### config.mk
export PLATFORM = ihp-sg13g2
export DESIGN_NAME = maxterm_sweep_ctrl_flat
export DESIGN_NICKNAME = d
export VERILOG_FILES = /design/src/rtl/maxterm_sweep_pkg.sv /design/src/rtl/maxterm_sweep_ctrl_if.sv /design/src/rtl/maxterm_sweep_ctrl_sweep_point_counter.sv /design/src/rtl/maxterm_sweep_ctrl.sv /design/src/flat_wrapper.sv
export SDC_FILE = /design/constraint.sdc
export NUM_CORES = 1
export LEC_CHECK = 0
export BUFFER_PORTS_ARGS = -buffer_cell sg13g2_buf_2
export CORE_ASPECT_RATIO = 1.1
export CORE_MARGIN = 24
export CORE_UTILIZATION = 29
export CTS_BUF_LIST = sg13g2_buf_4
export CTS_CLUSTER_DIAMETER = 60
export DETAILED_ROUTE_END_ITERATION = 16
export PLACE_DENSITY_LB_ADDON = 0.1
export SYNTH_ARGS = -nofsm -noshare
export SYNTH_HDL_FRONTEND = slang
export SYNTH_SLANG_ARGS = --single-unit
### constraint.sdc
create_clock -name clk -period 2.3 [get_ports clk]
set_input_delay 0.115 -clock clk [delete_from_list [all_inputs] [get_ports clk]]
set_output_delay 0.115 -clock clk [all_outputs]
set_load 0.02 [all_outputs]
### src/rtl/maxterm_sweep_pkg.sv
// Shared types and helpers for the maxterm sweep controller.
package maxterm_sweep_pkg;

    typedef enum logic [2:0] {
        ST_IDLE   = 3'd0,
        ST_APPLY  = 3'd1,
        ST_WAIT   = 3'd2,
        ST_SAMPLE = 3'd3,
        ST_FINISH = 3'd4
    } sweep_state_e;

    localparam int               IDX_W    = 3;
    localparam logic [IDX_W-1:0] LAST_IDX = 3'd7;

    // Index width that never collapses to zero bits for a single unit.
    function automatic int clog2_min1(input int n);
        return (n <= 1) ? 1 : $clog2(n);
    endfunction

endpackage

### src/rtl/maxterm_sweep_ctrl_if.sv
// Stimulus/response bus between the sweep controller and the bank of function units.
interface maxterm_sweep_ctrl_if #(
    parameter int N_FUNC = 5
);
    import maxterm_sweep_pkg::*;

    localparam int FW = clog2_min1(N_FUNC);

    // The units are purely combinational: {x,y,z} is held by the controller and
    // s_in/ctrl_in are only trusted after the settle interval has elapsed.
    logic              x;
    logic              y;
    logic              z;
    logic [FW-1:0]     func_idx;
    logic [N_FUNC-1:0] s_in;
    logic [N_FUNC-1:0] ctrl_in;

    modport master (output x, y, z, func_idx, input s_in, ctrl_in);
    modport slave  (input x, y, z, func_idx, output s_in, ctrl_in);

endinterface

### src/rtl/maxterm_sweep_ctrl_sweep_point_counter.sv
// Nested index/function counter walking every (func, idx) point of a sweep.
module sweep_point_counter
    import maxterm_sweep_pkg::*;
#(
    parameter int N_FUNC = 5
) (
    input  logic                          clk,
    input  logic                          rst_n,
    input  logic                          clear,
    input  logic                          advance,
    output logic [IDX_W-1:0]              idx,
    output logic [clog2_min1(N_FUNC)-1:0] func,
    output logic                          last
);

    localparam int            FW        = clog2_min1(N_FUNC);
    localparam logic [FW-1:0] LAST_FUNC = FW'(N_FUNC - 1);

    always_ff @(posedge clk or negedge rst_n) begin
        if (!rst_n) begin
            idx  <= '0;
            func <= '0;
        end else if (clear) begin
            idx  <= '0;
            func <= '0;
        end else if (advance) begin
            if (idx != LAST_IDX) begin
                idx <= idx + 1'b1;
            end else if (func != LAST_FUNC) begin
                idx  <= '0;
                func <= func + 1'b1;
            end
        end
    end

    assign last = (idx == LAST_IDX) && (func == LAST_FUNC);

endmodule

### src/rtl/maxterm_sweep_ctrl.sv
// Exhaustive reduced-vs-canonical equivalence sweep over N_FUNC 3-input units.
// Optional per-sample trace outputs are enabled with SWEEP_TRACE_EN.
module maxterm_sweep_ctrl
    import maxterm_sweep_pkg::*;
#(
    parameter int N_FUNC = 5,
    parameter int SETTLE = 1
) (
    input  logic                                clk,
    input  logic                                rst_n,
    input  logic                                start,
    input  logic                                abort,
    maxterm_sweep_ctrl_if.master                unit,
    output logic                                busy,
    output logic                                done,
    output logic [N_FUNC-1:0]                   pass_mask,
    output logic [$clog2(8*N_FUNC+1)-1:0]       err_count,
    output logic                                first_err_valid,
    output logic [clog2_min1(N_FUNC)-1:0]       first_err_func,
    output logic [IDX_W-1:0]                    first_err_idx,
`ifdef SWEEP_TRACE_EN
    output logic                                trace_valid,
    output logic [clog2_min1(N_FUNC)-1:0]       trace_func,
    output logic [IDX_W-1:0]                    trace_idx,
    output logic                                trace_s,
    output logic                                trace_ctrl,
`endif
    output sweep_state_e                        state_dbg
);

    localparam int FW = clog2_min1(N_FUNC);

    sweep_state_e     state, state_nxt;
    logic [3:0]       settle_cnt;
    logic [IDX_W-1:0] idx;
    logic [FW-1:0]    func;
    logic             last_point;
    logic             sweep_clear;
    logic             point_advance;
    logic             sample_fire;
    logic             mismatch;

    sweep_point_counter #(.N_FUNC(N_FUNC)) u_points (
        .clk     (clk),
        .rst_n   (rst_n),
        .clear   (sweep_clear),
        .advance (point_advance),
        .idx     (idx),
        .func    (func),
        .last    (last_point)
    );

    always_ff @(posedge clk or negedge rst_n) begin
        if (!rst_n) state <= ST_IDLE;
        else        state <= state_nxt;
    end

    // Abort beats every busy-state transition, including a pending sample.
    always_comb begin
        state_nxt = state;
        case (state)
            ST_IDLE:   if (start) state_nxt = ST_APPLY;
            ST_APPLY: begin
                if (abort)            state_nxt = ST_IDLE;
                else if (SETTLE == 0) state_nxt = ST_SAMPLE;
                else                  state_nxt = ST_WAIT;
            end
            ST_WAIT: begin
                if (abort)                state_nxt = ST_IDLE;
                else if (settle_cnt <= 1) state_nxt = ST_SAMPLE;
            end
            ST_SAMPLE: begin
                if (abort)           state_nxt = ST_IDLE;
                else if (last_point) state_nxt = ST_FINISH;
                else                 state_nxt = ST_APPLY;
            end
            ST_FINISH: state_nxt = ST_IDLE;
            default:   state_nxt = ST_IDLE;
        endcase
    end

    always_ff @(posedge clk or negedge rst_n) begin
        if (!rst_n)                 settle_cnt <= '0;
        else if (state == ST_APPLY) settle_cnt <= 4'(SETTLE);
        else if (state == ST_WAIT)  settle_cnt <= settle_cnt - 1'b1;
    end

    assign sweep_clear   = (state == ST_IDLE) && start;
    assign sample_fire   = (state == ST_SAMPLE) && !abort;
    assign point_advance = sample_fire && !last_point;
    assign mismatch      = unit.s_in[func] != unit.ctrl_in[func];

    always_ff @(posedge clk or negedge rst_n) begin
        if (!rst_n) begin
            pass_mask       <= '0;
            err_count       <= '0;
            first_err_valid <= 1'b0;
            first_err_func  <= '0;
            first_err_idx   <= '0;
        end else if (sweep_clear) begin
            pass_mask       <= '1;
            err_count       <= '0;
            first_err_valid <= 1'b0;
            first_err_func  <= '0;
            first_err_idx   <= '0;
        end else if (sample_fire && mismatch) begin
            pass_mask[func] <= 1'b0;
            err_count       <= err_count + 1'b1;
            if (!first_err_valid) begin
                first_err_valid <= 1'b1;
                first_err_func  <= func;
                first_err_idx   <= idx;
            end
        end
    end

`ifdef SWEEP_TRACE_EN
    always_ff @(posedge clk or negedge rst_n) begin
        if (!rst_n) begin
            trace_valid <= 1'b0;
            trace_func  <= '0;
            trace_idx   <= '0;
            trace_s     <= 1'b0;
            trace_ctrl  <= 1'b0;
        end else begin
            trace_valid <= sample_fire;
            if (sample_fire) begin
                trace_func <= func;
                trace_idx  <= idx;
                trace_s    <= unit.s_in[func];
                trace_ctrl <= unit.ctrl_in[func];
            end
        end
    end
`endif

    assign busy          = (state == ST_APPLY) || (state == ST_WAIT) || (state == ST_SAMPLE);
    assign done          = (state == ST_FINISH);
    assign unit.x        = busy & idx[2];
    assign unit.y        = busy & idx[1];
    assign unit.z        = busy & idx[0];
    assign unit.func_idx = busy ? func : '0;
    assign state_dbg     = state;

endmodule

### src/flat_wrapper.sv
// flat-port wrapper written by rule: the top's interface ports become plain ports
module maxterm_sweep_ctrl_flat import maxterm_sweep_pkg::*;
#(
    parameter int N_FUNC = 5,
    parameter int SETTLE = 1
)
  (clk, rst_n, start, abort, busy, done, pass_mask, err_count, first_err_valid, first_err_func, first_err_idx, state_dbg, unit_x, unit_y, unit_z, unit_func_idx, unit_s_in, unit_ctrl_in);
  maxterm_sweep_ctrl_if #(.N_FUNC(N_FUNC)) unit_i ();
  input  logic clk;
  input  logic rst_n;
  input  logic start;
  input  logic abort;
  output logic busy;
  output logic done;
  output logic [N_FUNC-1:0] pass_mask;
  output logic [$clog2(8*N_FUNC+1)-1:0] err_count;
  output logic first_err_valid;
  output logic [clog2_min1(N_FUNC)-1:0] first_err_func;
  output logic [IDX_W-1:0] first_err_idx;
  output sweep_state_e state_dbg;
  output wire logic [$bits(unit_i.x)-1:0] unit_x;
  output wire logic [$bits(unit_i.y)-1:0] unit_y;
  output wire logic [$bits(unit_i.z)-1:0] unit_z;
  output wire logic [$bits(unit_i.func_idx)-1:0] unit_func_idx;
  input wire logic [$bits(unit_i.s_in)-1:0] unit_s_in;
  input wire logic [$bits(unit_i.ctrl_in)-1:0] unit_ctrl_in;
  assign unit_x = unit_i.x;
  assign unit_y = unit_i.y;
  assign unit_z = unit_i.z;
  assign unit_func_idx = unit_i.func_idx;
  assign unit_i.s_in = unit_s_in;
  assign unit_i.ctrl_in = unit_ctrl_in;
  maxterm_sweep_ctrl #(.N_FUNC(N_FUNC), .SETTLE(SETTLE)) u_core (.clk(clk), .rst_n(rst_n), .start(start), .abort(abort), .unit(unit_i), .busy(busy), .done(done), .pass_mask(pass_mask), .err_count(err_count), .first_err_valid(first_err_valid), .first_err_func(first_err_func), .first_err_idx(first_err_idx), .state_dbg(state_dbg));
endmodule
==> reports/metrics.csv, run 1 <==
metric;value;unit
hold_class;primary input to flip-flop;
place_hpwl;5164;um
rsz0062_at_grt;false;
fin_setup_tns;0;ns
area_delta_synth_final;16.28;%
viasPerCell;5.817;
die_x;146.7;um
cp_max_fo;8;
coreArea;10410;sq um
tapCellCount;0;
htree_levels;3;
layout_commonest_cell;buf_2;
wl_per_cell;26.69;um
maxSlewViolCount;0;
arrival;1.79;ns
p_per_area;390.0;nW/um^2
ys_seq_elements;31;
setup_violations;0;
grt_use_total;4.174;%
finalCritPeriodShare;73.36;%
final_area;3616;sq um
drv_fanout;0;
routed_wl;6566;um
hold_viol;0;
insertion_delay;0.22;ns
antenna_cells;0;
final_cell_mix;buf_2, dfrbpq_1, inv_1, and2_1, buf_1;
ys_warn_count;1;
portBuffers;42;
cp_common_cell;mux2_1;
grt_pass1_wl;10320;um
dieArea;22980;sq um
power.leakage;433.8;nW
cts.sinks;31;
firstDrtPassIters;4;
reg2reg_depth;8;
slowest_delay;0.25;ns
max_freq;0.5927;GHz
drc;0;
outcome;complete, no violations;
required;2.41;ns
crit_chain;buf_1 > mux2_1 > mux2_1 > a221oi_1 > o21ai_1 > buf_1 > nor3_1 > mux2_1;
die_h;156.6;um
fin_nets;261;
place_worst_setup_slack;0.6070;ns
drt-initial-drc-count;65;
syn_area;3110;sq um
crit_path_end_kind;flip-flop;
grt-ovfl-total;0;
slew_headroom;82.30;%
critPathSlowestCell;o21ai_1;
finClkSkew;0.005916;ns
tightest_slew;0.4438;ns
grt_pass1_vias;1526;
yosysSeqAreaShare;48.84;%
syn_nets;203;
cts_resized;0;
min_period;1.687;ns
grt_max_degree;9;
rows;28;
numCtsBuffers;9;
antenna_left;0;
vdd_drop_max;1.676;mV
final_layout_size_suffix_gt1_share;21.95;%
io_pins;43;
synth_cell_types;29;
synthCells;189;
start_kind;flip-flop;
path_class;flip-flop to flip-flop;
clk_pin_slew_worst_paths;0.04;ns
cts_tree;done;
cts_hold_buffers;0;
cts-root-buf;buf_4;
clock_path_buffers;2;
num_vias;1431;
maxCapViolations;0;
start_util;29.86;%
gp_congestion;0.4986;
antenna_found_initial;0;
avgSynthCellArea;16.45;sq um
synthFlopType;dfrbpq_1;
setup_slack;0.6128;ns
placed_area;3480;sq um
min_path_cells;2;
postCtsSetupRepairBufs;0;
==> cells in the mapped netlist, types with 5 or more instances <==
cell      count  area [sq um]
dfrbpq_1     31          1519
and2_1       16         145.2
inv_1        16         87.09
o21ai_1      15         136.1
nor2_1       14         101.6
mux2_1       13         235.9
a21oi_1      12         108.9
a22oi_1       9         97.64
nand2_1       8         58.06
nand3_1       6         54.43
nor3_1        6         54.43
buf_1         5         36.29
==> per-stage QoR <==
stage               std cells  power [mW]  hold slack (ns)  util (%)
CTS                       246       1.425          0.04317     34.72
finish                    246       1.410          0.05116     34.72
global placement          236       1.151           0.2788     33.41
detailed placement        236       1.148           0.2810     33.41
floorplan                 189       1.032           0.1731         -
global route              246       1.495          0.03245     34.72
==> logic make-up after synthesis <==
kind of cell | synth area share [%]
and+or+nand+nor | 22.00
buffers and inverters | 6.885
DFF | 48.84
muxes | 7.585
AOI/OAI and AO/OA | 12.36
xor gates and xnor gates | 2.334
==> critical path: cells and delay by family (launching register included) <==
family	cells	cell delay [ns]
compound gates	2	0.40
buf+inv	2	0.35
flops	1	0.18
mux	3	0.51
simple gates	1	0.13
==> power by group <==
group | switching, mW | internal, mW
Sequential | 0.0404 | 0.800
Clock | 0.131 | 0.144
Combinational | 0.191 | 0.103
==> state kept, by name (all words and copies together), names as in the netlist <==
| name | cells |
|---|---|
| u_core.err_count | 6 |
| u_core.first_err_func | 3 |
| u_core.first_err_idx | 3 |
| u_core.first_err_valid | 1 |
| u_core.pass_mask | 5 |
| u_core.settle_cnt | 4 |
| u_core.state_dbg | 3 |
| u_core.u_points.func | 3 |
| u_core.u_points.idx | 3 |
==> final timing paths <==
| kind | slack (ns) | endpoint | from |
|---|---|---|---|
| worst min register to register | 0.29 | u_core.pass_mask[4]$_DFFE_PN0P_ | u_core.pass_mask[4]$_DFFE_PN0P_ |
| min in group asynchronous | 0.15 | u_core.settle_cnt[2]$_DFFE_PN0P_ | rst_n |
| worst min-delay path | 0.05 | u_core.state_dbg[1]$_DFFE_PN0P_ | abort |
| worst max register to register | 0.61 | u_core.err_count[2]$_DFFE_PN0P_ | u_core.u_points.func[0]$_DFFE_PN0P_ |
| worst max-delay path | 0.61 | u_core.err_count[2]$_DFFE_PN0P_ | u_core.u_points.func[0]$_DFFE_PN0P_ |
| max in group asynchronous | 1.72 | u_core.first_err_valid$_DFFE_PN0P_ | rst_n |
==> routing by layer <==
metal	track usage, %	up-vias	routed length, um
Metal1	-	791	-
Metal2	10.88	621	3553
Metal4	0	0	107
Metal3	6.384	19	2905
Metal5	0	-	0
==> cell type report <==
class / count / area (sq um)
fillers: 710 / 6799
repair buffers: 58 / 497.1
flip-flops and latches: 31 / 1519
multi-input cells: 131 / 1377
clock inverters: 1 / 5.443
inverters: 16 / 87.09
clock buffers: 9 / 130.6
No activity file was read; power rests on OpenSTA's default activity.
==> run 2: changes to the inputs <==
clock period = 1.6 ns   (was 2.3 ns; I/O delays follow)
==> run 2 against run 1 <==
Count of clock-buffer cells in the layout did not move; flip-flop and latch count stayed put; design area grew 1.5%; routed wire length is 0.46% higher; global-route usage about the same; clock power up 44%; sequential power up 44%.
==> reports/metrics.csv, run 2 (same netlist as run 1, synthesis figures left out) <==
metric;value;unit
grt_pass1_wl;10450;um
num_vias;1465;
rows;28;
grt_max_degree;9;
clk_pin_slew_worst_paths;0.04;ns
grt-ovfl-total;0;
fin_util;35.23;%
finalCritPeriodShare;89.75;%
p_per_area;554.6;nW/um^2
clock_path_buffers;2;
io_pins;43;
drt-initial-drc-count;95;
r2r-start;u_core.u_points.func[2]$_DFFE_PN0P_;
routed_wl;6596;um
fin_setup_tns;0;ns
area_delta_synth_final;17.97;%
postCtsSetupRepairBufs;0;
finClkSkew;0.006956;ns
pwr-share-comb;20.8;%
tightest_slew;0.3588;ns
hold_viol;0;
crit_path_end_kind;flip-flop;
antenna_left;0;
arrival;1.53;ns
place_hpwl;5158;um
setup_violations;0;
grt_pass1_vias;1560;
clockPowerShare;19.5;%
wl_metal4;56;um
viasPerCell;5.791;
antenna_found_initial;0;
rsz0062_at_grt;false;
routedLengthmetal2;3705;um
maxSlewViolCount;0;
antenna_cells;0;
r2r_end;u_core.err_count[4]$_DFFE_PN0P_;
cts_resized;0;
dieArea;22980;sq um
wl_per_cell;26.07;um
firstDrtPassIters;4;
hold_class;primary input to flip-flop;
max_freq;0.6964;GHz
cts-root-buf;buf_4;
path_class;flip-flop to flip-flop;
grt_use_total;4.205;%
slew_headroom;85.69;%
cp-startpoint;u_core.u_points.func[2]$_DFFE_PN0P_;
htree_levels;3;
start_kind;flip-flop;
die_x;146.7;um
cp_max_fo;8;
largest_reg_flops;6;
outcome;complete, no violations;
gp_congestion;0.5008;
layout_commonest_cell;buf_2;
insertion_delay;0.23;ns
power.leakage;431.9;nW
min_path_cells;2;
regMostFlops;u_core.err_count;
crit_path_end;u_core.err_count[4]$_DFFE_PN0P_;
maxCapViolations;0;
switchingPower;0.5217;mW
tapCellCount;0;
final_cell_mix;buf_2, dfrbpq_1, buf_1, inv_1, and2_1;
die_h;156.6;um
largest_registers;u_core.err_count (6), u_core.pass_mask (5), u_core.settle_cnt (4);
final_area;3669;sq um
holdWs;0.01640;ns
vdd_drop_max;4.227;mV
coreArea;10410;sq um
reg2reg_depth;8;
start_util;29.86;%
min_period;1.436;ns
drv_fanout;0;
cts_hold_buffers;0;
finalPower;2.035;mW
placed_area;3525;sq um
r2r_setup_slack;0.16;ns
dr_wl_metal3;2834;um
cts.sinks;31;
numCtsBuffers;9;
p_int;1.512;mW
fin_nets;268;
portBuffers;42;
swShare;25.64;%
pwr-share-seq;59.7;%
final_layout_size_suffix_gt1_share;21.74;%
required;1.70;ns
fillers;703;
drc;0;
cts_tree;done;
## run 2: cell count changes in the layout (fill, tap and decap cells not counted), sizes merged
| cell | delta |
|---|---|
| buf | +7 |
## run 2: worst max-delay path: stages, from the launching register on
cell and delay (ns):
dfrbpq_1 0.24, mux2_1 0.20, mux2_1 0.12, a221oi_1 0.14, o21ai_1 0.14, buf_2 0.15
buf_1 0.10, or3_1 0.15, a21oi_1 0.06
## run 2: area by class of cell
cell class	count	area, sq um	share of cell area, %
flip-flops and latches	31	1519	41.39
multi-input cells	131	1377	37.54
repair buffers	65	549.8	14.99
clock buffers	9	130.6	3.561
inverters	16	87.09	2.374
clock inverters	1	5.443	0.1484
## run 2: per-layer routing
metal / GRT usage [%] / part of all wire [%] / vias to the layer above
Metal3: 6.200 / 43 / 10
Metal5: 0 / 0 / -
Metal4: 0 / 0.85 / 0
Metal2: 11.27 / 56 / 654
Metal1: - / - / 801
## run 2: power by group through the flow
stage                     Combinational (mW)  Sequential, mW  Clock [mW]
after floorplan                        0.254            1.23           0
after global placement                 0.436            1.23           0
after detailed placement               0.428            1.23           0
after CTS                              0.431            1.22       0.412
after global routing                   0.476            1.23       0.445
final                                  0.423            1.21       0.397
## run 2: worst min path at each step
stage          startpoint                               to  slack [ns]
2_1_floorplan       abort  u_core.state_dbg[1]$_DFFE_PN0P_        0.14
3_3_place_gp        abort  u_core.state_dbg[1]$_DFFE_PN0P_        0.25
3_5_place_dp        abort  u_core.state_dbg[1]$_DFFE_PN0P_        0.25
4_1_cts             abort  u_core.state_dbg[1]$_DFFE_PN0P_       0.005
5_1_grt             abort  u_core.state_dbg[1]$_DFFE_PN0P_       0.003
6_report            abort  u_core.state_dbg[1]$_DFFE_PN0P_        0.02
## run 2: through the flow
stage	instances	setup slack [ns]
detailed placement	242	0.1437
CTS	252	0.1227
finish	253	0.1640
global route	253	0.02377
global placement	242	0.1574
floorplan	189	0.3183
==> run 3: changes to the inputs <==
--- a/config.mk
+++ b/config.mk
@@ -6,5 +6,7 @@
 export NUM_CORES = 1
 export LEC_CHECK = 0
+export ABC_AREA = 1
 export BUFFER_PORTS_ARGS = -buffer_cell sg13g2_buf_2
+export CAP_MARGIN = 20
 export CORE_ASPECT_RATIO = 1.1
 export CORE_MARGIN = 24
==> constraint.sdc (replaced) <==
create_clock -name clk -period 1.6 [get_ports clk]
set_input_delay 0.08 -clock clk [delete_from_list [all_inputs] [get_ports clk]]
set_output_delay 0.08 -clock clk [all_outputs]
set_load 0.05 [all_outputs]
==> run 3 against run 2 <==
Clock power about the same; routed wire length increased by 1.8%; global-route usage increased by 0.17 points; via count increased by 4.3%; first-iteration DRC count increased by 17%; utilization increased by 0.92 points; critical path type unchanged; largest cell class unchanged; highest routed layer unchanged.
==> reports/metrics.csv, run 3 <==
metric;value;unit
r2r-start;u_core.u_points.func[0]$_DFFE_PN0P_;
ys_warn_count;1;
maxCapViolations;0;
drt-initial-drc-count;111;
cts_tree;done;
yosys.area_share.simple;29.81;%
crit_path_end;u_core.first_err_idx[1]$_DFFE_PN0P_;
dr_wl_metal3;3274;um
tapCellCount;0;
final_cells;276;
hold_viol;0;
drv_fanout;0;
hold_class;primary input to flip-flop;
r2r_end;u_core.first_err_idx[1]$_DFFE_PN0P_;
power.leakage;402.7;nW
muxShareOfSynthArea;0;%
drc;0;
required;1.71;ns
grt_max_degree;9;
htree_levels;3;
postCtsSetupRepairBufs;0;
avgSynthCellArea;14.13;sq um
crit_path_end_kind;flip-flop;
arrival;1.49;ns
die_h;155.3;um
clk_pin_slew_worst_paths;0.04;ns
placedCellCount;265;
routedLengthmetal2;3294;um
yosysMostFrequentCell;inv_1;
cp-startpoint;u_core.u_points.func[0]$_DFFE_PN0P_;
vdd_drop_max;3.254;mV
fin_util;36.14;%
fin_setup_tns;0;ns
gp_congestion;0.4992;
viasPerCell;5.536;
synthCells;215;
portBuffers;42;
ys_seq_elements;31;
synth_top_area_cell;dfrbpq_1;
numCtsBuffers;9;
finalCritPeriodShare;86.60;%
min_period;1.386;ns
firstDrtPassIters;4;
finClkSkew;0.004450;ns
final_cell_mix;buf_2, inv_1, nand2_1, dfrbpq_1, nor2_1;
cts-root-buf;buf_4;
io_pins;43;
area_delta_synth_final;18.34;%
synth_top_cells_by_area;dfrbpq_1, nand2_1, nor2_1;
r2r_setup_slack;0.21;ns
clock_path_buffers;2;
routed_wl;6716;um
synthFlopType;dfrbpq_1;
setup_violations;0;
num_vias;1528;
fillers;691;
layout_commonest_cell;buf_2;
synthXorXnorAreaFrac;0.9559;%
p_per_area;601.0;nW/um^2
rsz0062_at_grt;false;
antenna_cells;0;
setup_slack;0.2144;ns
slew_headroom;88.42;%
antenna_left;0;
start_kind;flip-flop;
grt_pass1_wl;10630;um
wl_per_cell;24.33;um
grt_use_total;4.380;%
regMostFlops;u_core.err_count;
wl_metal4;147;um
place_hpwl;5375;um
placed_area;3442;sq um
syn_area;3037;sq um
fin_nets;291;
coreArea;9945;sq um
cts.sinks;31;
yosysSeqAreaShare;50.00;%
outcome;complete, no violations;
grt_pass1_vias;1689;
dieArea;22610;sq um
final_area;3594;sq um
synth_cell_types;23;
maxSlewViolCount;0;
start_util;30.54;%
rows;27;
die_x;145.6;um
insertion_delay;0.23;ns
multi_input_area;1236;sq um
synth_compound_area_share;9.911;%
regArea;1519;sq um
place_worst_setup_slack;0.2212;ns
reg2reg_depth;9;
synth_common_cells;inv_1, dfrbpq_1, nand2_1, nor2_1, nand3_1;
largest_registers;u_core.err_count (6), u_core.pass_mask (5), u_core.settle_cnt (4);
max_freq;0.7217;GHz
cp_max_fo;8;
synth_comb_area_leader;simple AND/OR/NAND/NOR gates;
final_layout_size_suffix_gt1_share;22.46;%
syn_nets;229;
antenna_found_initial;0;
synth_top_area_share;50.00;%
path_class;flip-flop to flip-flop;
tightest_slew;0.2904;ns
grt-ovfl-total;0;
largest_reg_flops;6;
==> run 3: worst min path at each step <==
stage	start	end	depth (start not counted)	slack [ns]
floorplan	abort	u_core.state_dbg[1]$_DFFE_PN0P_	1	0.14
global placement	abort	u_core.state_dbg[1]$_DFFE_PN0P_	2	0.24
detailed placement	abort	u_core.state_dbg[1]$_DFFE_PN0P_	2	0.23
CTS	start	u_core.u_points.func[1]$_DFFE_PN0P_	2	0.004
global route	start	u_core.u_points.func[1]$_DFFE_PN0P_	2	0.0008
finish	start	u_core.u_points.func[1]$_DFFE_PN0P_	2	0.01
==> run 3: worst max-delay path: stages, from the launching register on <==
cell and delay, ns:
dfrbpq_1 0.29, inv_1 0.15, nand3_1 0.09, nand3_1 0.08
nor2b_1 0.13, nand2_1 0.08, nand2_1 0.06, nand3_1 0.24
nand3_1 0.09, nand2_1 0.06
==> run 3: final cells by class <==
| type | instances | area share, % |
|---|---|---|
| timing repair buffer | 55 | 13.48 |
| multi-input combinational | 140 | 34.38 |
| clock inverter | 1 | 0.1514 |
| inverter | 40 | 6.108 |
| clock buffer | 9 | 3.635 |
| sequential | 31 | 42.25 |
==> run 3: cells by family after synthesis <==
group / Yosys count
AOI/OAI and AO/OA: 31
xor gates and xnor gates: 2
buffers and inverters: 44
DFF: 31
and+or+nand+nor: 107
==> run 3: routing by layer <==
layer	vias to the layer above	track usage [%]	part of all wire (%)
Metal5	-	0	0
Metal3	19	7.606	49
Metal2	673	10.20	49
Metal1	836	-	-
Metal4	0	0	2.2
==> run 3: repair_timing <==
item,4_1_cts,5_1_grt
hold endpoints to repair,1,0
hold buffers,1,0
gates resized for setup,0,0
==> run 3: report_power, final <==
group,switching (mW),total [mW],internal [mW]
registers,0.0525,1.23,1.18
logic,0.383,0.528,0.144
clock network,0.190,0.398,0.207
total,0.626,2.16,1.53
==> run 3: per-stage QoR <==
step / hold slack (ns) / total power [mW]
final: 0.01042 / 2.160
after global routing: 0.0007881 / 2.291
after CTS: 0.004104 / 2.187
after detailed placement: 0.2280 / 1.784
after global placement: 0.2352 / 1.786
after floorplan: 0.1359 / 1.610
